The PDK used here is ASAP7 with modified .lib files: the timing, capacitance and power values were changed, while the .lef, .gds and wire RC files are unchanged. All results below are for the modified .lib, and differ from what the original PDK gives.

## config.mk

```make
export PLATFORM = asap7
export DESIGN_NAME = nota_sequenciador_flat
export DESIGN_NICKNAME = d
export VERILOG_FILES = /design/src/rtl/nota_sequenciador_if.sv /design/src/rtl/nota_sequenciador.sv /design/src/flat_wrapper.sv
export SDC_FILE = /design/constraint.sdc
export NUM_CORES = 1
export LEC_CHECK = 0
export BUFFER_PORTS_ARGS = -buffer_cell BUFx2_ASAP7_75t_R
export CORE_MARGIN = 1
export CORE_UTILIZATION = 55
export CORNER = TC
export DETAILED_ROUTE_END_ITERATION = 10
export PLACE_DENSITY = 0.79
export SKIP_LAST_GASP = 1
export SLEW_MARGIN = 40
export SYNTH_ARGS = -nofsm -noshare
export SYNTH_HDL_FRONTEND = slang
export SYNTH_SLANG_ARGS = --single-unit
export TC_NLDM_LIB_FILES = /design/modified/asap7sc7p5t_AO_RVT_TT_nldm_211120.lib /design/modified/asap7sc7p5t_INVBUF_RVT_TT_nldm_220122.lib /design/modified/asap7sc7p5t_OA_RVT_TT_nldm_211120.lib /design/modified/asap7sc7p5t_SIMPLE_RVT_TT_nldm_211120.lib /design/modified/asap7sc7p5t_SEQ_RVT_TT_nldm_220123.lib
export TNS_END_PERCENT = 50
```

## constraint.sdc

```tcl
# times in ps, capacitances in fF
create_clock -name clk -period 450 [get_ports clk]
set_input_delay 22.5 -clock clk [delete_from_list [all_inputs] [get_ports clk]]
set_output_delay 22.5 -clock clk [all_outputs]
set_load 0.5 [all_outputs]
```

## src/rtl/nota_sequenciador_if.sv

```systemverilog
// Control, RAM-load and decoder-facing signals of the melody sequencer.
// The master drives the controls; the sequencer is the slave.
interface nota_sequenciador_if #(
   parameter int DEPTH = 16
);
   localparam int AW = $clog2(DEPTH);

   logic          iniciar;
   logic          parar;
   logic          repetir;
   logic          wr_en;
   logic [AW-1:0] wr_addr;
   logic [7:0]    wr_data;
   logic          tom;
   logic          notas1;
   logic          notas2;
   logic          notas3;
   logic          nota_valida;
   logic          ocupado;
   logic          fim;
   logic [AW-1:0] indice;

   modport master (
      output iniciar, parar, repetir, wr_en, wr_addr, wr_data,
      input  tom, notas1, notas2, notas3, nota_valida, ocupado, fim, indice
   );

   modport slave (
      input  iniciar, parar, repetir, wr_en, wr_addr, wr_data,
      output tom, notas1, notas2, notas3, nota_valida, ocupado, fim, indice
   );
endinterface

```

## src/rtl/nota_sequenciador.sv

```systemverilog
// Melody sequencer: plays {tom, notas, duracao} entries from a small RAM to the
// note decoder, one note at a time, with a one-cycle gap between notes.
module nota_sequenciador #(
   parameter int DEPTH          = 16,
   parameter int TICKS_PER_BEAT = 4
) (
   input logic                 clk,
   input logic                 rst_n,
   nota_sequenciador_if.slave  bus
);
   localparam int              AW          = $clog2(DEPTH);
   localparam int              TW          = (TICKS_PER_BEAT > 1) ? $clog2(TICKS_PER_BEAT) : 1;
   localparam logic [TW-1:0]   TICK_RELOAD = TW'(TICKS_PER_BEAT - 1);
   localparam logic [AW-1:0]   LAST_IDX    = AW'(DEPTH - 1);

   typedef enum logic [1:0] {IDLE, FETCH, PLAY} state_e;

   state_e        state_q, state_d;
   logic [AW-1:0] indice_q, indice_d;
   logic [3:0]    beat_q, beat_d;
   logic [TW-1:0] tick_q, tick_d;
   logic          tom_q, tom_d;
   logic [2:0]    notas_q, notas_d;
   logic          valid_q, valid_d;
   logic          ocupado_q, ocupado_d;
   logic          fim_q, fim_d;
   logic          end_req;

   logic [7:0]    mem_q [DEPTH];
   logic [7:0]    entry;

   // NOTE: the melody RAM deliberately has no reset so a loaded tune survives rst_n.
   always_ff @(posedge clk) begin
      if (bus.wr_en && state_q == IDLE) mem_q[bus.wr_addr] <= bus.wr_data;
   end

   assign entry = mem_q[indice_q];

   // NOTE: every variable gets a default first so no path leaves a latch behind.
   always_comb begin
      state_d  = state_q;
      indice_d = indice_q;
      beat_d   = beat_q;
      tick_d   = tick_q;
      tom_d    = tom_q;
      notas_d  = notas_q;
      valid_d  = valid_q;
      fim_d    = 1'b0;
      end_req  = 1'b0;

      case (state_q)
         IDLE: begin
            tom_d   = 1'b0;
            notas_d = '0;
            valid_d = 1'b0;
            if (bus.iniciar) begin
               state_d  = FETCH;
               indice_d = '0;
            end
         end
         FETCH: begin
            valid_d = 1'b0;
            if (entry[3:0] != 4'd0) begin
               tom_d   = entry[7];
               notas_d = entry[6:4];
               valid_d = 1'b1;
               beat_d  = entry[3:0];
               tick_d  = TICK_RELOAD;
               state_d = PLAY;
            end else begin
               end_req = 1'b1;
            end
         end
         PLAY: begin
            if (tick_q == '0) begin
               tick_d = TICK_RELOAD;
               if (beat_q == 4'd1) begin
                  if (indice_q == LAST_IDX) begin
                     end_req = 1'b1;
                  end else begin
                     indice_d = indice_q + 1'b1;
                     valid_d  = 1'b0;
                     state_d  = FETCH;
                  end
               end else begin
                  beat_d = beat_q - 4'd1;
               end
            end else begin
               tick_d = tick_q - 1'b1;
            end
         end
         default: state_d = IDLE;
      endcase

      // Entry 0 being the end point means an empty melody, which must never loop.
      if (end_req) begin
         valid_d  = 1'b0;
         indice_d = '0;
         if (bus.repetir && indice_q != '0) begin
            state_d = FETCH;
         end else begin
            state_d = IDLE;
            fim_d   = 1'b1;
            tom_d   = 1'b0;
            notas_d = '0;
         end
      end

      if (bus.parar) begin
         state_d  = IDLE;
         indice_d = '0;
         beat_d   = '0;
         tick_d   = '0;
         tom_d    = 1'b0;
         notas_d  = '0;
         valid_d  = 1'b0;
         fim_d    = 1'b0;
      end

      ocupado_d = (state_d != IDLE);
   end

   always_ff @(posedge clk) begin
      if (!rst_n) begin
         state_q   <= IDLE;
         indice_q  <= '0;
         beat_q    <= '0;
         tick_q    <= '0;
         tom_q     <= 1'b0;
         notas_q   <= '0;
         valid_q   <= 1'b0;
         ocupado_q <= 1'b0;
         fim_q     <= 1'b0;
      end else begin
         state_q   <= state_d;
         indice_q  <= indice_d;
         beat_q    <= beat_d;
         tick_q    <= tick_d;
         tom_q     <= tom_d;
         notas_q   <= notas_d;
         valid_q   <= valid_d;
         ocupado_q <= ocupado_d;
         fim_q     <= fim_d;
      end
   end

   assign bus.tom         = tom_q;
   assign bus.notas1      = notas_q[2];
   assign bus.notas2      = notas_q[1];
   assign bus.notas3      = notas_q[0];
   assign bus.nota_valida = valid_q;
   assign bus.ocupado     = ocupado_q;
   assign bus.fim         = fim_q;
   assign bus.indice      = indice_q;
endmodule

```

## src/flat_wrapper.sv

```systemverilog
// flat-port wrapper written by rule: the top's interface ports become plain ports
module nota_sequenciador_flat 
#(
   parameter int DEPTH          = 16,
   parameter int TICKS_PER_BEAT = 4
)
  (clk, rst_n, bus_iniciar, bus_parar, bus_repetir, bus_wr_en, bus_wr_addr, bus_wr_data, bus_tom, bus_notas1, bus_notas2, bus_notas3, bus_nota_valida, bus_ocupado, bus_fim, bus_indice);
  nota_sequenciador_if #(.DEPTH(DEPTH)) bus_i ();
  input logic clk;
  input logic rst_n;
  input wire logic [$bits(bus_i.iniciar)-1:0] bus_iniciar;
  input wire logic [$bits(bus_i.parar)-1:0] bus_parar;
  input wire logic [$bits(bus_i.repetir)-1:0] bus_repetir;
  input wire logic [$bits(bus_i.wr_en)-1:0] bus_wr_en;
  input wire logic [$bits(bus_i.wr_addr)-1:0] bus_wr_addr;
  input wire logic [$bits(bus_i.wr_data)-1:0] bus_wr_data;
  output wire logic [$bits(bus_i.tom)-1:0] bus_tom;
  output wire logic [$bits(bus_i.notas1)-1:0] bus_notas1;
  output wire logic [$bits(bus_i.notas2)-1:0] bus_notas2;
  output wire logic [$bits(bus_i.notas3)-1:0] bus_notas3;
  output wire logic [$bits(bus_i.nota_valida)-1:0] bus_nota_valida;
  output wire logic [$bits(bus_i.ocupado)-1:0] bus_ocupado;
  output wire logic [$bits(bus_i.fim)-1:0] bus_fim;
  output wire logic [$bits(bus_i.indice)-1:0] bus_indice;
  assign bus_i.iniciar = bus_iniciar;
  assign bus_i.parar = bus_parar;
  assign bus_i.repetir = bus_repetir;
  assign bus_i.wr_en = bus_wr_en;
  assign bus_i.wr_addr = bus_wr_addr;
  assign bus_i.wr_data = bus_wr_data;
  assign bus_tom = bus_i.tom;
  assign bus_notas1 = bus_i.notas1;
  assign bus_notas2 = bus_i.notas2;
  assign bus_notas3 = bus_i.notas3;
  assign bus_nota_valida = bus_i.nota_valida;
  assign bus_ocupado = bus_i.ocupado;
  assign bus_fim = bus_i.fim;
  assign bus_indice = bus_i.indice;
  nota_sequenciador #(.DEPTH(DEPTH), .TICKS_PER_BEAT(TICKS_PER_BEAT)) u_core (.clk(clk), .rst_n(rst_n), .bus(bus_i));
endmodule
```

## asap7_excerpts/config.mk

```make
# From asap7/config.mk (excerpt)
# The design's config.mk overrides what is set with ?=.
export DONT_USE_CELLS          = *x1p*_ASAP7* *xp*_ASAP7*
export DONT_USE_CELLS          += SDF* ICG*
export IO_PLACER_H             ?= M4
export IO_PLACER_V             ?= M5
export PLACE_DENSITY ?= 0.60
export MIN_ROUTING_LAYER       ?= M2
export MIN_CLK_ROUTING_LAYER   ?= M4
export MAX_ROUTING_LAYER       ?= M7
```

## asap7_excerpts/tech.lef

```lef
# From asap7/lef/asap7_tech_1x_201209.lef (excerpt)
LAYER M2
  TYPE ROUTING ;
  DIRECTION HORIZONTAL ;
  WIDTH 0.018 ;
  PITCH 0.045 0.036 ;
END M2
LAYER M3
  TYPE ROUTING ;
  DIRECTION VERTICAL ;
  PITCH 0.036 ;
  WIDTH 0.018 ;
END M3
LAYER M4
  TYPE ROUTING ;
  DIRECTION HORIZONTAL ;
  PITCH 0.048 ;
  WIDTH 0.024 ;
END M4
LAYER M5
  TYPE ROUTING ;
  DIRECTION VERTICAL ;
  PITCH 0.048 ;
  WIDTH 0.024 ;
END M5
LAYER M6
  TYPE ROUTING ;
  DIRECTION HORIZONTAL ;
  PITCH 0.064 ;
  WIDTH 0.032 ;
END M6
LAYER M7
  TYPE ROUTING ;
  DIRECTION VERTICAL ;
  PITCH 0.064 ;
  WIDTH 0.032 ;
  TYPE ROUTING ;
  DIRECTION VERTICAL ;
END M7
# From asap7/lef/asap7sc7p5t_28_R_1x_220121a.lef (excerpt)
SITE asap7sc7p5t
  CLASS CORE ;
  SIZE 0.054 BY 0.270 ;
END asap7sc7p5t
```

## asap7_excerpts/setRC.tcl

```tcl
# From asap7/setRC.tcl (excerpt)
# kohm/um and fF/um, for estimates until the routed wires are extracted.
set_layer_rc -layer M2 -resistance 4.62311E-02 -capacitance 1.84542E-01
set_layer_rc -layer M3 -resistance 3.63251E-02 -capacitance 1.53955E-01
set_layer_rc -layer M4 -resistance 2.03083E-02 -capacitance 1.89434E-01
set_layer_rc -layer M5 -resistance 1.93005E-02 -capacitance 1.71593E-01
set_layer_rc -layer M6 -resistance 1.18619E-02 -capacitance 1.76146E-01
set_layer_rc -layer M7 -resistance 1.25311E-02 -capacitance 1.47030E-01
set_wire_rc -signal -resistance 3.23151E-02 -capacitance 1.73323E-01
set_wire_rc -clock -resistance 5.13971E-02 -capacitance 1.44549E-01
```

## asap7_excerpts/modified/cells.lib

```liberty
/* Modified .lib (not the original ASAP7 values) */
/* An excerpt, not the whole library; the values are the modified ones that the flow read. Cells:
   for some kinds of gate, the type with the most instances after synthesis of run 1. Some cells of
   the worst setup path after synthesis of run 1 are included. Some of that path's arcs have their
   delay table, with only the index points near the path's slews and loads. Where several tables fit
   an arc's edges, the slowest sets its delay; tables that set no delay on this path are left out.
   The other tables are samples, cut to their first index points. Units and nominal conditions, the
   same in each file, are given once. Other cells, attributes and tables are omitted. */
/* /design/modified/asap7sc7p5t_AO_RVT_TT_nldm_211120.lib (modified) */
library (asap7sc7p5t_AO_RVT_TT_nldm_211120) {
  delay_model : table_lookup;
  capacitive_load_unit (1,ff);
  leakage_power_unit : "1pW";
  time_unit : "1ps";
  voltage_unit : "1V";
  nom_voltage : 0.7;
  lu_table_template (delay_template_7x7_x1) {
    variable_1 : input_net_transition;
    variable_2 : total_output_net_capacitance;
  }
  power_lut_template (power_template_7x7_x1) {
    variable_1 : input_transition_time;
    variable_2 : total_output_net_capacitance;
  }
  cell (AO21x1_ASAP7_75t_R) {
    area : 0.08748;
    leakage_power () {
      value : 52.1732;
    }
    pin (Y) {
      direction : output;
      function : "(A1 * A2) + (B)";
      timing () {
        related_pin : "A1";
        timing_sense : positive_unate;
        timing_type : combinational;
        cell_rise (delay_template_7x7_x1) {
          index_1 ("5, 10, 20");
          index_2 ("0.72, 1.44");
          values ( \
            "17.1651, 20.5341", \
            "18.3056, 21.6731", \
            "20.4007, 23.7717" \
          );
        }
      }
      internal_power () {
        related_pin : "B";
        when : "(!A1 * !A2)";
        rise_power (power_template_7x7_x1) {
          index_1 ("5, 10");
          index_2 ("0.72, 1.44, 2.88");
          values ( \
            "0.075804, 0.0788445, 0.0813337", \
            "0.072684, 0.0755528, 0.0781335" \
          );
        }
      }
    }
    pin (A1) {
      direction : input;
      capacitance : 0.578266;
    }
    pin (A2) {
      direction : input;
      capacitance : 0.592821;
    }
    pin (B) {
      direction : input;
      capacitance : 0.593566;
    }
  }
}
/* /design/modified/asap7sc7p5t_INVBUF_RVT_TT_nldm_220122.lib (modified) */
library (asap7sc7p5t_INVBUF_RVT_TT_nldm_211120) {
  lu_table_template (delay_template_7x7_x1) {
    variable_1 : input_net_transition;
    variable_2 : total_output_net_capacitance;
  }
  cell (BUFx2_ASAP7_75t_R) {
    area : 0.0729;
    leakage_power () {
      value : 70.9415;
    }
    pin (Y) {
      direction : output;
      function : "A";
      timing () {
        related_pin : "A";
        timing_sense : positive_unate;
        timing_type : combinational;
        cell_fall (delay_template_7x7_x1) {
          index_1 ("5, 10, 20");
          index_2 ("2.88, 5.76");
          values ( \
            "28.8337, 35.8859", \
            "31.1211, 38.1741", \
            "35.9376, 42.9008" \
          );
        }
      }
    }
    pin (A) {
      direction : input;
      capacitance : 0.406052;
    }
  }
  cell (BUFx6f_ASAP7_75t_R) {
    area : 0.1458;
    pin (Y) {
      direction : output;
      function : "A";
      timing () {
        related_pin : "A";
        timing_sense : positive_unate;
        timing_type : combinational;
        cell_fall (delay_template_7x7_x1) {
          index_1 ("10, 20, 40, 80");
          index_2 ("2.88, 5.76, 11.52");
          values ( \
            "23.699, 26.7145, 31.7628", \
            "28.4889, 31.4617, 36.5106", \
            "36.5468, 39.6671, 44.8913", \
            "47.6752, 51.0718, 56.5141" \
          );
        }
      }
    }
    pin (A) {
      direction : input;
      capacitance : 0.914181;
    }
  }
  cell (INVx1_ASAP7_75t_R) {
    area : 0.04374;
    leakage_power () {
      value : 39.3923;
    }
    pin (Y) {
      direction : output;
      function : "!A";
      timing () {
        related_pin : "A";
        timing_sense : negative_unate;
        timing_type : combinational;
        cell_rise (delay_template_7x7_x1) {
          index_1 ("5, 10, 20");
          index_2 ("0.72, 1.44");
          values ( \
            "9.87722, 14.073", \
            "12.4401, 16.6107", \
            "16.5783, 21.8341" \
          );
        }
      }
    }
    pin (A) {
      direction : input;
      capacitance : 0.483544;
    }
  }
}
/* /design/modified/asap7sc7p5t_OA_RVT_TT_nldm_211120.lib (modified) */
library (asap7sc7p5t_OA_RVT_TT_nldm_211120) {
  lu_table_template (delay_template_7x7_x1) {
    variable_1 : input_net_transition;
    variable_2 : total_output_net_capacitance;
  }
  cell (OA21x2_ASAP7_75t_R) {
    area : 0.10206;
    leakage_power () {
      value : 112.028;
    }
    pin (Y) {
      direction : output;
      function : "(A1 * B) + (A2 * B)";
    }
    pin (A1) {
      direction : input;
      capacitance : 0.4382;
    }
    pin (A2) {
      direction : input;
      capacitance : 0.462064;
    }
    pin (B) {
      direction : input;
      capacitance : 0.452397;
    }
  }
  cell (OA22x2_ASAP7_75t_R) {
    area : 0.1458;
    pin (Y) {
      direction : output;
      function : "(A1 * B1) + (A1 * B2) + (A2 * B1) + (A2 * B2)";
      timing () {
        related_pin : "A1";
        timing_sense : positive_unate;
        timing_type : combinational;
        when : "(!A2 * B1 * !B2)";
        cell_fall (delay_template_7x7_x1) {
          index_1 ("10, 20, 40");
          index_2 ("1.44, 2.88");
          values ( \
            "27.3789, 31.2097", \
            "30.0167, 33.8403", \
            "34.8856, 38.7531" \
          );
        }
      }
    }
    pin (A1) {
      direction : input;
      capacitance : 0.432316;
    }
    pin (A2) {
      direction : input;
      capacitance : 0.462832;
    }
    pin (B1) {
      direction : input;
      capacitance : 0.39512;
    }
    pin (B2) {
      direction : input;
      capacitance : 0.438181;
    }
  }
}
/* /design/modified/asap7sc7p5t_SIMPLE_RVT_TT_nldm_211120.lib (modified) */
library (asap7sc7p5t_SIMPLE_RVT_TT_nldm_211120) {
  lu_table_template (delay_template_7x7_x1) {
    variable_1 : input_net_transition;
    variable_2 : total_output_net_capacitance;
  }
  power_lut_template (power_template_7x7_x1) {
    variable_1 : input_transition_time;
    variable_2 : total_output_net_capacitance;
  }
  cell (AND2x2_ASAP7_75t_R) {
    area : 0.08748;
    leakage_power () {
      value : 80.8844;
    }
    pin (Y) {
      direction : output;
      function : "(A * B)";
      timing () {
        related_pin : "A";
        timing_sense : positive_unate;
        timing_type : combinational;
        cell_fall (delay_template_7x7_x1) {
          index_1 ("10, 20, 40");
          index_2 ("1.44, 2.88, 5.76");
          values ( \
            "24.332, 27.9481, 33.8186", \
            "28.47, 31.9553, 37.8655", \
            "35.9074, 39.4931, 45.4615" \
          );
        }
      }
    }
    pin (A) {
      direction : input;
      capacitance : 0.502659;
    }
    pin (B) {
      direction : input;
      capacitance : 0.547375;
    }
  }
  cell (NAND2x1_ASAP7_75t_R) {
    area : 0.08748;
    leakage_power () {
      value : 41.9683;
    }
    pin (Y) {
      direction : output;
      function : "(!A) + (!B)";
      timing () {
        related_pin : "A";
        timing_sense : negative_unate;
        timing_type : combinational;
        cell_rise (delay_template_7x7_x1) {
          index_1 ("5, 10");
          index_2 ("0.72, 1.44");
          values ( \
            "13.2827, 17.0769", \
            "15.4784, 19.3971" \
          );
        }
      }
      internal_power () {
        related_pin : "B";
        rise_power (power_template_7x7_x1) {
          index_1 ("5, 10, 20");
          index_2 ("0.72, 1.44, 2.88");
          values ( \
            "0.20359, 0.211688, 0.218248", \
            "0.19558, 0.201926, 0.209265", \
            "0.187657, 0.192485, 0.199798" \
          );
        }
      }
    }
    pin (A) {
      direction : input;
      capacitance : 0.782245;
    }
    pin (B) {
      direction : input;
      capacitance : 0.782361;
    }
  }
  cell (NOR2x1_ASAP7_75t_R) {
    area : 0.08748;
    leakage_power () {
      value : 67.2915;
    }
    pin (Y) {
      direction : output;
      function : "(!A * !B)";
      timing () {
        related_pin : "A";
        timing_sense : negative_unate;
        timing_type : combinational;
        cell_rise (delay_template_7x7_x1) {
          index_1 ("5, 10, 20");
          index_2 ("0.72, 1.44");
          values ( \
            "14.1491, 18.4264", \
            "16.4414, 20.7524", \
            "20.0809, 24.8779" \
          );
        }
      }
    }
    pin (A) {
      direction : input;
      capacitance : 0.791074;
    }
    pin (B) {
      direction : input;
      capacitance : 0.803572;
    }
  }
  cell (OR3x1_ASAP7_75t_R) {
    area : 0.08748;
    leakage_power () {
      value : 61.2476;
    }
    pin (Y) {
      direction : output;
      function : "(A) + (B) + (C)";
    }
    pin (A) {
      direction : input;
      capacitance : 0.502783;
    }
    pin (B) {
      direction : input;
      capacitance : 0.470103;
    }
    pin (C) {
      direction : input;
      capacitance : 0.470346;
    }
  }
  cell (OR4x1_ASAP7_75t_R) {
    area : 0.10206;
    pin (Y) {
      direction : output;
      function : "(A) + (B) + (C) + (D)";
      timing () {
        related_pin : "D";
        timing_sense : positive_unate;
        timing_type : combinational;
        cell_fall (delay_template_7x7_x1) {
          index_1 ("5, 10");
          index_2 ("2.88, 5.76");
          values ( \
            "49.7109, 61.3118", \
            "50.7577, 62.3627" \
          );
        }
      }
    }
    pin (A) {
      direction : input;
      capacitance : 0.506749;
    }
    pin (B) {
      direction : input;
      capacitance : 0.469077;
    }
    pin (C) {
      direction : input;
      capacitance : 0.46561;
    }
    pin (D) {
      direction : input;
      capacitance : 0.482147;
    }
  }
}
/* /design/modified/asap7sc7p5t_SEQ_RVT_TT_nldm_220123.lib (modified) */
library (asap7sc7p5t_SEQ_RVT_TT_nldm_220123) {
  lu_table_template (delay_template_7x7) {
    variable_1 : input_net_transition;
    variable_2 : total_output_net_capacitance;
  }
  power_lut_template (passive_power_template_7x1) {
    variable_1 : input_transition_time;
  }
  cell (DFFHQNx1_ASAP7_75t_R) {
    area : 0.2916;
    leakage_power () {
      value : 101.084;
    }
    pin (QN) {
      direction : output;
      function : "IQN";
      timing () {
        related_pin : "CLK";
        timing_sense : non_unate;
        timing_type : rising_edge;
        cell_fall (delay_template_7x7) {
          index_1 ("5, 10, 20");
          index_2 ("0.72, 1.44, 2.88, 5.76");
          values ( \
            "59.0155, 65.8178, 76.6284, 92.7826", \
            "61.2759, 68.0765, 78.888, 95.0427", \
            "65.5287, 72.3312, 83.1406, 99.2993" \
          );
        }
      }
    }
    pin (CLK) {
      direction : input;
      capacitance : 0.356052;
      internal_power () {
        when : "(!D * !QN)";
        fall_power (passive_power_template_7x1) {
          index_1 ("5, 10, 20");
          values ( \
            "0.579575, 0.576109, 0.570151" \
          );
        }
      }
    }
    pin (D) {
      direction : input;
      capacitance : 0.419117;
    }
    ff (IQN,IQNN) {
      clocked_on : "CLK";
      next_state : "!D";
    }
  }
}
```

The following results are with the modified .lib, not the original.
-- Use of the excerpt's cells after synthesis of run 1
- cells by type (cell ; number ; area of all instances (sq um)):
    DFFHQNx1 ; 151 ; 44.032
    NAND2x1 ; 114 ; 9.973
    AO21x1 ; 107 ; 9.360
    OA21x2 ; 81 ; 8.267
    INVx1 ; 79 ; 3.455
    BUFx2 ; 69 ; 5.030
    NOR2x1 ; 67 ; 5.861
    AND2x2 ; 40 ; 3.499
    OR3x1 ; 12 ; 1.050
    BUFx6f ; 5 ; 0.729
    OA22x2 ; 4 ; 0.583
    OR4x1 ; 2 ; 0.204
    types not in the excerpt (15) ; 127 ; 14.420
    total ; 858 ; 106.463

-- Cell delays on the worst setup path before layout of run 1
Ideal clock, no wire load.
- kind: register -> register
- clock arrival at the launching flip-flop: 0.0 ps
- arc by arc (cell ; timing arc ; edge in and out ; input slew (ps) ; fanout ; load capacitance (fF) ; cell delay (ps)):
    DFFHQNx1 ; CLK -> QN ; rise -> fall ; 0.0 ; 3 ; 1.73 ; 65.7
    BUFx6f ; A -> Y ; fall -> fall ; 35.0 ; 10 ; 7.69 ; 39.4
    BUFx2 ; A -> Y ; fall -> fall ; 19.0 ; 10 ; 4.08 ; 38.4
    OA211x2 ; A2 -> Y ; fall -> fall ; 24.6 ; 1 ; 0.43 ; 36.3
    OA33x2 ; A3 -> Y ; fall -> fall ; 12.7 ; 2 ; 1.24 ; 42.9
    AND2x2 ; A -> Y ; fall -> fall ; 17.1 ; 2 ; 1.05 ; 26.3
    OR4x1 ; D -> Y ; fall -> fall ; 9.9 ; 8 ; 3.17 ; 51.9
    OA211x2 ; A2 -> Y ; fall -> fall ; 32.1 ; 2 ; 1.35 ; 41.6
    BUFx6f ; A -> Y ; fall -> fall ; 16.0 ; 10 ; 4.67 ; 28.4
    OA22x2 ; A1 -> Y ; fall -> fall ; 13.5 ; 1 ; 0.91 ; 26.9
    BUFx6f ; A -> Y ; fall -> fall ; 10.8 ; 1 ; 0.42 ; 21.5
- arrival: 419.3 ps
- required time: 443.1 ps
- slack: 23.9 ps

The following results are with the modified .lib, not the original.
==> results of run 1 <==
## metal layers
metal	up-vias	GRT usage	share of wire
M1	2892	-	-
M3	401	0.201	0.49
M5	0	0.0151	0.010
M7	-	0	0
M4	31	0.0267	0.094
M2	4021	0.250	0.40
M6	0	0	0
## per-stage QoR
| stage | setup WS (ps) | util |
|---|---|---|
| after CTS | 5.93 | 0.595 |
| after global routing | 2.69 | 0.597 |
| after detailed placement | 13.7 | 0.558 |
| after floorplan | 23.9 | - |
| final | 8.00 | 0.597 |
| after global placement | 15.2 | 0.558 |
## worst paths after layout
check / to / depth (start not counted)
max reg2reg: u_core.bus.indice[0] / 8
min: u_core.bus.fim / 5
min reg2reg: u_core.mem_q[10][4] / 2
max: u_core.bus.indice[0] / 8
## cell usage in the layout, fill, tap and decap left out, types with 22 or more instances in the layout
cell type / Yosys / layout
DFFHQNx1: 151 / 150
NAND2x1: 114 / 114
AO21x1: 107 / 107
OA21x2: 81 / 81
INVx1: 79 / 78
NOR2x1: 67 / 67
OA211x2: 61 / 61
BUFx2: 69 / 59
AND2x2: 40 / 40
AND3x1: 22 / 22
## Yosys cell counts (all sizes together), types with 2 or more instances
cell	n	area share
BUF	78	0.059
INV	80	0.033
OA22	4	0.0055
AO21	107	0.088
AND2	40	0.033
OA33	8	0.011
AND4	5	0.0048
OA211	61	0.067
OA21	81	0.078
OAI21	12	0.013
OR4	2	0.0019
AO221	2	0.0027
NAND2	114	0.094
OR3	12	0.0099
DFFHQN	151	0.41
AOI21	2	0.0022
AND5	2	0.0022
AO32	5	0.0055
AND3	22	0.018
NOR2	67	0.055
## state kept, by name (all words and copies together) (netlist names), 2 cells and up, named ones only
signal / count
u_core.beat_q: 4
u_core.tick_q: 2
u_core.mem_q: 128
u_core.notas_q: 3
u_core.bus.indice: 4
u_core.state_q: 2
## worst max-delay path: stages (launching register included)
cell	delay, ps
DFFHQNx3	102
BUFx6f	46
NAND2x1	15
OA211x2	41
OA33x2	46
AND2x2	28
OR4x1	58
OA211x2	58
AND2x2	35
## area by class of cell
| cell class | count | area (um^2) | area share |
|---|---|---|---|
| clock buffers | 24 | 4.53 | 0.0397 |
| clock inverters | 8 | 0.642 | 0.00562 |
| inverters | 80 | 3.56 | 0.0312 |
| multi-input cells | 549 | 52.6 | 0.461 |
| flip-flops and latches | 151 | 44.1 | 0.386 |
| well taps | 102 | 2.97 | 0.0261 |
| repair buffers | 70 | 5.73 | 0.0502 |
## logic make-up after synthesis
group	after synthesis	share of synthesized area
AO/OA/AOI/OAI	284	0.275
flip-flops	151	0.414
AND/OR/NAND/NOR	265	0.219
buffers and inverters	158	0.0922
## where the power goes
| group | internal (mW) | switching, mW |
|---|---|---|
| combinational | 0.174 | 0.0923 |
| sequential | 0.545 | 0.0509 |
| clock | 0.189 | 0.128 |
## timing repair
| item | CTS | global route |
|---|---|---|
| setup endpoints to repair | 0 | 10 |
| hold buffers | 27 | 2 |
| hold endpoints to repair | 144 | 4 |
| resized for setup | 0 | 4 |
| setup buffers | 0 | 1 |
==> flow_metrics.py, run 1 <==
metrics = {
    "sta": {
        "tns_ps": 0,
        "fmax_ghz": 2.26,
        "setup_violations": 0,
        "holdWs_ps": 7.37,
        "fin_crit_sh": 0.982,
        "slew_violations": 0,
        "hold_viol_final": 0,
        "rsz0062_at_grt": "false",
        "slew_headroom": 0.500,
        "tightest_slew_ps": 160,
        "skew_ps": 6.84,
        "period_needed_ps": 442,
    },
    "clocking": {
        "clock_latency_ps": 107,
        "cts_max_level": 4,
        "root_buffer": "BUFx4",
        "clock-sinks": 151,
        "cts_tree": "built",
        "cts_buffer_depth": 2,
        "cts_made_buffers": 17,
        "clk_pin_slew_worst_paths_ps": 19,
    },
    "worst_setup_path": {
        "crit_required_ps": 548,
        "cp_max_fo": 19,
        "arrival_ps": 540,
        "worstSetupPathType": "register to register",
        "critPathLaunchType": "register",
        "r2r_slack_ps": 8,
        "endpoint_kind": "register",
    },
    "drt": {
        "post-route-drc-count": 0,
        "drtPass1Iterations": 4,
        "drt_wl_total_um": 2070,
        "m4_length_um": 195,
        "wire_per_inst_um": 2.10,
        "avgViaCountPerCell": 7.46,
        "vias": 7345,
        "dr_wl_m3_um": 1020,
        "ant_nets": 0,
        "drtIter0Drc": 165,
        "wl_m2_um": 828,
    },
    "yosys": {
        "ys_warn_count": 1,
        "ys_seq_area_frac": 0.414,
        "async_flop_share": 0,
        "synth_nets": 876,
        "synth_cell_types": 27,
        "synth_area_um2": 106,
        "synth_seq_cells": 151,
        "synthFlopType": "DFFHQNx1",
        "synthesis.instances": 858,
        "avgSynthCellArea_um2": 0.124,
    },
    "power_and_ir_drop": {
        "power.total_mw": 1.18,
        "peakVddDrop_v": 0.00302,
        "cellPowerDensity_mw_per_mm2": 10300,
        "leakage_nw": 52.5,
    },
    "global_routing": {
        "grt_overflow_total": 0,
        "grt_use_total": 0.101,
        "grt_max_degree": 32,
        "grt_pass1_wl_um": 3230,
        "grt_pass1_vias": 6347,
    },
    "placed_design": {
        "gp_congestion": 0.598,
        "dp_cells": 922,
        "io_buffers": 28,
        "dp.final_hpwl_um": 1360,
        "placed_area_um2": 107,
    },
    "die": {
        "dieArea_um2": 253,
        "initial_core_util": 0.557,
        "fp-row-count": 51,
        "chipHeight_um": 15.9,
        "core-area_um2": 191,
        "die_w_um": 15.9,
        "ios": 29,
    },
    "finish": {
        "layout-drive-gt1-share": 0.340,
        "fill_cells": 982,
        "layout.nets": 887,
        "design_area_um2": 114,
        "n_antenna_cell": 0,
        "stdcell_count": 984,
        "area_growth_pct": 7.19,
    },
    "worst_hold_path": {
        "hold_start": "bus_repetir",
        "min_path_type": "input pin to register",
    },
    "flow_run": {
        "cap_violations": 0,
    },
    "outcome": {
        "status": "complete, no violations",
    },
}
(Power assumes the default switching activity.)
==> run 2: changes to the inputs <==
--- a/config.mk
+++ b/config.mk
@@ -5,6 +5,7 @@
 export SDC_FILE = /design/constraint.sdc
 export NUM_CORES = 1
 export LEC_CHECK = 0
+export ABC_AREA = 1
 export BUFFER_PORTS_ARGS = -buffer_cell BUFx2_ASAP7_75t_R
 export CORE_MARGIN = 1
 export CORE_UTILIZATION = 55
The following results are with the modified .lib, not the original.
==> flow_metrics.py, run 2 <==
metrics = {
    "clocking": {
        "clock-sinks": 151,
        "cts_made_buffers": 17,
        "clk_pin_slew_worst_paths_ps": 20,
        "cts_max_level": 4,
        "root_buffer": "BUFx4",
        "cts_tree": "built",
        "cts_buffer_depth": 2,
        "clock_latency_ps": 108,
    },
    "worst_setup_path": {
        "slowest_stage": "DFFHQNx3",
        "path_delay_family": "simple AND/OR/NAND/NOR gates",
        "crit_required_ps": 535,
        "endpoint_kind": "register",
        "cp_max_fo": 40,
        "worstSetupPathType": "register to register",
        "critical_path.max_stage_delay_ps": 107,
        "arrival_ps": 534,
        "worstPathCellList": "BUFx12f, AND2x2, OAI21x1, NOR2x1, OAI22x1, NOR2x2, AND2x2, AOI21x1, OAI21x1, NOR2x1",
        "critPathLaunchType": "register",
        "path_buf_inv": 1,
    },
    "worst_hold_path": {
        "min_path_type": "input pin to register",
        "hold_start": "bus_iniciar",
    },
    "finish": {
        "largest_reg_flops": 128,
        "fill_cells": 1063,
        "layout-drive-gt1-share": 0.263,
        "area_growth_pct": 8.21,
        "final_common_cell": "DFFHQNx1",
        "n_antenna_cell": 0,
        "stdcell_count": 1011,
        "final_cell_mix": "DFFHQNx1 (150), NAND2x1 (128), OA21x2 (98), AO21x1 (97), INVx1 (80)",
        "largest_register": "u_core.mem_q",
        "layout.nets": 914,
    },
    "die": {
        "ios": 29,
        "dieArea_um2": 259,
        "core-area_um2": 193,
        "die_w_um": 16.1,
        "chipHeight_um": 16.1,
        "initial_core_util": 0.564,
        "fp-row-count": 51,
    },
    "power_and_ir_drop": {
        "internal-power_uw": 866,
        "p_sw_uw": 273,
        "switching_share": 0.239,
        "pwr-share-seq": 0.501,
        "leakage_nw": 55.3,
        "cellPowerDensity_mw_per_mm2": 9650,
        "clkPwrFrac": 0.285,
        "combinationalPowerShare": 0.213,
        "peakVddDrop_v": 0.00298,
    },
    "drt": {
        "drtPass1Iterations": 3,
        "vias": 7235,
        "post-route-drc-count": 0,
        "wire_per_inst_um": 1.97,
        "drtIter0Drc": 113,
        "drt_wl_total_um": 1990,
        "avgViaCountPerCell": 7.16,
        "ant_nets": 0,
    },
    "yosys": {
        "synth_nets": 896,
        "synth_area_um2": 109,
        "ys_seq_area_frac": 0.404,
        "async_flop_share": 0,
        "synth_cell_types": 29,
        "synth_top_cell_area_share": 0.404,
        "yosys.area.top_type": "DFFHQNx1",
        "synth_seq_cells": 151,
        "avgSynthCellArea_um2": 0.124,
        "synthFlopType": "DFFHQNx1",
        "synthesis.instances": 878,
        "synth_commonest_cells": "DFFHQNx1 (151), NAND2x1 (128), OA21x2 (98)",
        "yosysMostFrequentCell": "DFFHQNx1",
        "synthTopCellsByArea": "DFFHQNx1 (40%), NAND2x1 (10%), OA21x2 (9.2%)",
        "ys_warn_count": 1,
    },
    "sta": {
        "slew_violations": 0,
        "fin_crit_sh": 0.998,
        "rsz0062_at_grt": "true",
        "setup_violations": 0,
        "holdWs_ps": 3.21,
        "fmax_ghz": 2.23,
        "skew_ps": 7.40,
        "slew_headroom": 0.499,
        "tns_ps": 0,
        "tightest_slew_ps": 160,
        "period_needed_ps": 449,
        "hold_viol_final": 0,
    },
    "placed_design": {
        "io_buffers": 28,
        "dp_cells": 955,
        "gp_congestion": 0.551,
        "dp.final_hpwl_um": 1340,
    },
    "global_routing": {
        "grt_max_degree": 41,
        "grt_overflow_total": 0,
        "grt_pass1_vias": 6594,
        "grt_use_total": 0.0958,
        "grt_pass1_wl_um": 3190,
    },
    "outcome": {
        "status": "complete, no violations",
    },
    "flow_run": {
        "cap_violations": 0,
    },
}
-- run 2: cell count changes in the layout (fill, tap and decap cells not counted), sizes merged, moves of 10 or more --
cell,before,now
OA211,61,0
OAI21,12,52
AOI21,2,39
AND2,40,16
OR3,12,31
OA21,81,98
AND3,22,6
NAND2,114,128
OR2,1,15
AO21,107,97
-- run 2: timing repair --
action,4_1_cts,5_1_grt
hold endpoints to repair,104,0
resized for setup,1,1
setup buffers,0,0
setup endpoints to repair,2,13
hold buffers,24,0
-- run 2: cells by family after synthesis --
group / Yosys count / share of synthesized area
XOR/XNOR: 1 / 0.00147
AO/OA/AOI/OAI: 304 / 0.291
flip-flops: 151 / 0.404
AND/OR/NAND/NOR: 269 / 0.218
buffers and inverters: 153 / 0.0852
-- run 2: layer usage --
layer / routed length (um) / global-route usage
M7: 0 / 0
M6: 0 / 0
M5: 21 / 0.0177
M4: 155 / 0.0235
M3: 1020 / 0.198
M2: 797 / 0.224
-- run 2: worst register-to-register path: stages (launching register included) --
cell and delay, ps:
DFFHQNx3 107, BUFx12f 47, AND2x2 49, OAI21x1 14, NOR2x1 21, OAI22x1 30, NOR2x2 30, AND2x2 32
AOI21x1 34, OAI21x1 35, NOR2x1 29
-- run 2: power by group through the flow --
| stage | registers [mW] | logic [mW] | clock network, mW |
|---|---|---|---|
| final | 0.571 | 0.243 | 0.325 |
| after global routing | 0.575 | 0.255 | 0.338 |
| after CTS | 0.572 | 0.243 | 0.326 |
| after detailed placement | 0.587 | 0.237 | 0 |
| after global placement | 0.587 | 0.235 | 0 |
| after floorplan | 0.582 | 0.218 | 0 |
-- run 2: per-stage QoR --
stage	cell area (um^2)	utilization	setup slack (ps)	power, mW
2_1_floorplan	109	-	54.3	0.800
3_3_place_gp	110	0.571	9.41	0.821
3_5_place_dp	110	0.571	4.89	0.824
4_1_cts	118	0.610	1.17	1.14
5_1_grt	118	0.610	-7.79	1.17
6_report	118	0.610	0.816	1.14
-- run 2: area by class of cell --
class	count	area [um^2]	area share
Sequential cell	151	44.1	0.374
Inverter	84	3.76	0.0319
Tap cell	102	2.97	0.0252
Clock buffer	23	4.42	0.0374
Clock inverter	9	1.28	0.0109
Timing Repair Buffer	68	5.77	0.0489
Multi-Input combinational cell	574	55.7	0.472
-- run 2: final timing paths --
| kind | end | slack (ps) | cells past startpoint |
|---|---|---|---|
| setup / recovery | u_core.notas_q[1] | 0.8 | 10 |
| hold reg to reg | u_core.beat_q[2] | 76 | 1 |
| setup reg to reg | u_core.notas_q[1] | 0.8 | 10 |
| hold / removal | register | 3 | 6 |
==> run 3: changes to the inputs <==
==> constraint.sdc (replaced) <==
# times in ps, capacitances in fF
create_clock -name clk -period 562 [get_ports clk]
set_input_delay 28.1 -clock clk [delete_from_list [all_inputs] [get_ports clk]]
set_output_delay 28.1 -clock clk [all_outputs]
set_load 0.5 [all_outputs]
The following results are with the modified .lib, not the original.
==> flow_metrics.py, run 3 (synthesis gave the netlist of run 2 again) <==
metrics = {
    "clocking": {
        "cts_hold_buf": 25,
        "cts_made_buffers": 17,
        "cts_max_level": 4,
        "clk_pin_slew_worst_paths_ps": 20,
        "clock_latency_ps": 107,
        "root_buffer": "BUFx4",
        "clock-sinks": 151,
        "postCtsSetupBuffers": 0,
        "cts_buffer_depth": 2,
        "cts_tree": "built",
        "post_cts_resized": 0,
    },
    "sta": {
        "holdWs_ps": 6.51,
        "period_needed_ps": 506,
        "hold_viol_final": 0,
        "fmax_ghz": 1.97,
        "setup_violations": 0,
        "tns_ps": 0,
        "tightest_slew_ps": 167,
        "rsz0062_at_grt": "false",
        "slew_violations": 0,
        "skew_ps": 6.42,
        "fin_crit_sh": 0.901,
        "slew_headroom": 0.477,
    },
    "placed_design": {
        "dp.final_hpwl_um": 1320,
        "placed_area_um2": 109,
        "io_buffers": 28,
        "gp_congestion": 0.566,
        "dp_cells": 948,
    },
    "worst_setup_path": {
        "worstPathCellList": "BUFx6f, OR2x2, AOI21x1, NOR2x1, OAI22x1, NOR2x2, AND2x2, AOI21x1, OAI21x1, NOR2x1",
        "cp-endpoint": "u_core.notas_q[1]",
        "worstSetupPathType": "register to register",
        "r2r_slack_ps": 56,
        "critPathLaunchType": "register",
        "slowest_stage": "DFFHQNx3",
        "crit_required_ps": 647,
        "arrival_ps": 592,
        "r2r_end": "u_core.notas_q[1]",
        "critical_path.max_stage_delay_ps": 126,
        "reg2reg_depth": 10,
        "endpoint_kind": "register",
        "cp_max_fo": 51,
    },
    "global_routing": {
        "grt_use_total": 0.0948,
        "grt_overflow_total": 0,
        "grt_pass1_vias": 6562,
        "grt_max_degree": 52,
        "grt_pass1_wl_um": 3180,
    },
    "drt": {
        "drt_wl_total_um": 1970,
        "avgViaCountPerCell": 7.03,
        "vias": 7073,
        "drtIter0Drc": 122,
        "wire_per_inst_um": 1.95,
        "post-route-drc-count": 0,
        "wl_m2_um": 801,
        "drtPass1Iterations": 4,
        "ant_nets": 0,
        "dr_wl_m3_um": 994,
        "m4_length_um": 144,
    },
    "die": {
        "dieArea_um2": 259,
        "chipHeight_um": 16.1,
        "die_w_um": 16.1,
        "ios": 29,
        "fp-row-count": 51,
        "core-area_um2": 193,
        "initial_core_util": 0.564,
    },
    "finish": {
        "layout-drive-gt1-share": 0.259,
        "final_common_cell": "DFFHQNx1",
        "layout.nets": 909,
        "design_area_um2": 118,
        "largest_register": "u_core.mem_q",
        "area_growth_pct": 7.97,
        "n_antenna_cell": 0,
        "stdcell_count": 1006,
        "final_cell_mix": "DFFHQNx1 (150), NAND2x1 (128), OA21x2 (98), AO21x1 (97), INVx1 (80)",
        "largest_reg_flops": 128,
    },
    "outcome": {
        "status": "complete, no violations",
    },
    "power_and_ir_drop": {
        "cellPowerDensity_mw_per_mm2": 7930,
        "peakVddDrop_v": 0.00232,
        "leakage_nw": 54.5,
    },
    "flow_run": {
        "cap_violations": 0,
    },
    "worst_hold_path": {
        "min_path_type": "input pin to register",
    },
}
-- run 3: cell type report --
type	count	area, um^2
Clock buffer	23	4.94
Multi-Input combinational cell	574	55.7
Clock inverter	9	1.37
Fill cell	1007	75.6
Timing Repair Buffer	63	4.90
Sequential cell	151	44.1
Inverter	84	3.76
Tap cell	102	2.97
-- run 3: metrics by stage --
step / utilization / setup WS [ps] / total power [mW]
floorplan: - / 166 / 0.641
global placement: 0.566 / 78.9 / 0.658
detailed placement: 0.566 / 71.9 / 0.659
CTS: 0.608 / 66.5 / 0.936
global route: 0.609 / 36.9 / 0.958
finish: 0.609 / 55.6 / 0.934
-- run 3: where the power goes --
group	internal [mW]	leakage, nW	switching, mW
registers	0.425	15.0	0.0323
logic	0.118	34.6	0.0762
clock network	0.170	4.82	0.113
total	0.713	54.5	0.221
-- run 3: critical path, delay by kind of cell, from the launching register on --
| family | cells | cell delay (ps) |
|---|---|---|
| AND/OR/NAND/NOR | 5 | 157 |
| flip-flops | 1 | 126 |
| AO/OA/AOI/OAI | 4 | 112 |
| buffers and inverters | 1 | 70 |
-- run 3: routing by layer --
layer  vias to the layer above  GRT usage  part of all wire
M7                           -          0                 0
M4                          24     0.0236             0.073
M2                        3904      0.216              0.41
M1                        2885          -                 -
M3                         260      0.198              0.51
M5                           0     0.0206             0.013
M6                           0          0                 0
-- run 3: worst min-delay path by stage --
stage	startpoint	endpoint	cells after the start
after floorplan	bus_wr_data[1]	u_core.mem_q[13][1]	1
after global placement	bus_wr_data[2]	u_core.mem_q[6][2]	2
after detailed placement	bus_wr_data[2]	u_core.mem_q[6][2]	2
after CTS	bus_wr_data[6]	u_core.mem_q[5][6]	4
after global routing	bus_iniciar	register	6
final	bus_iniciar	u_core.bus.indice[2]	6
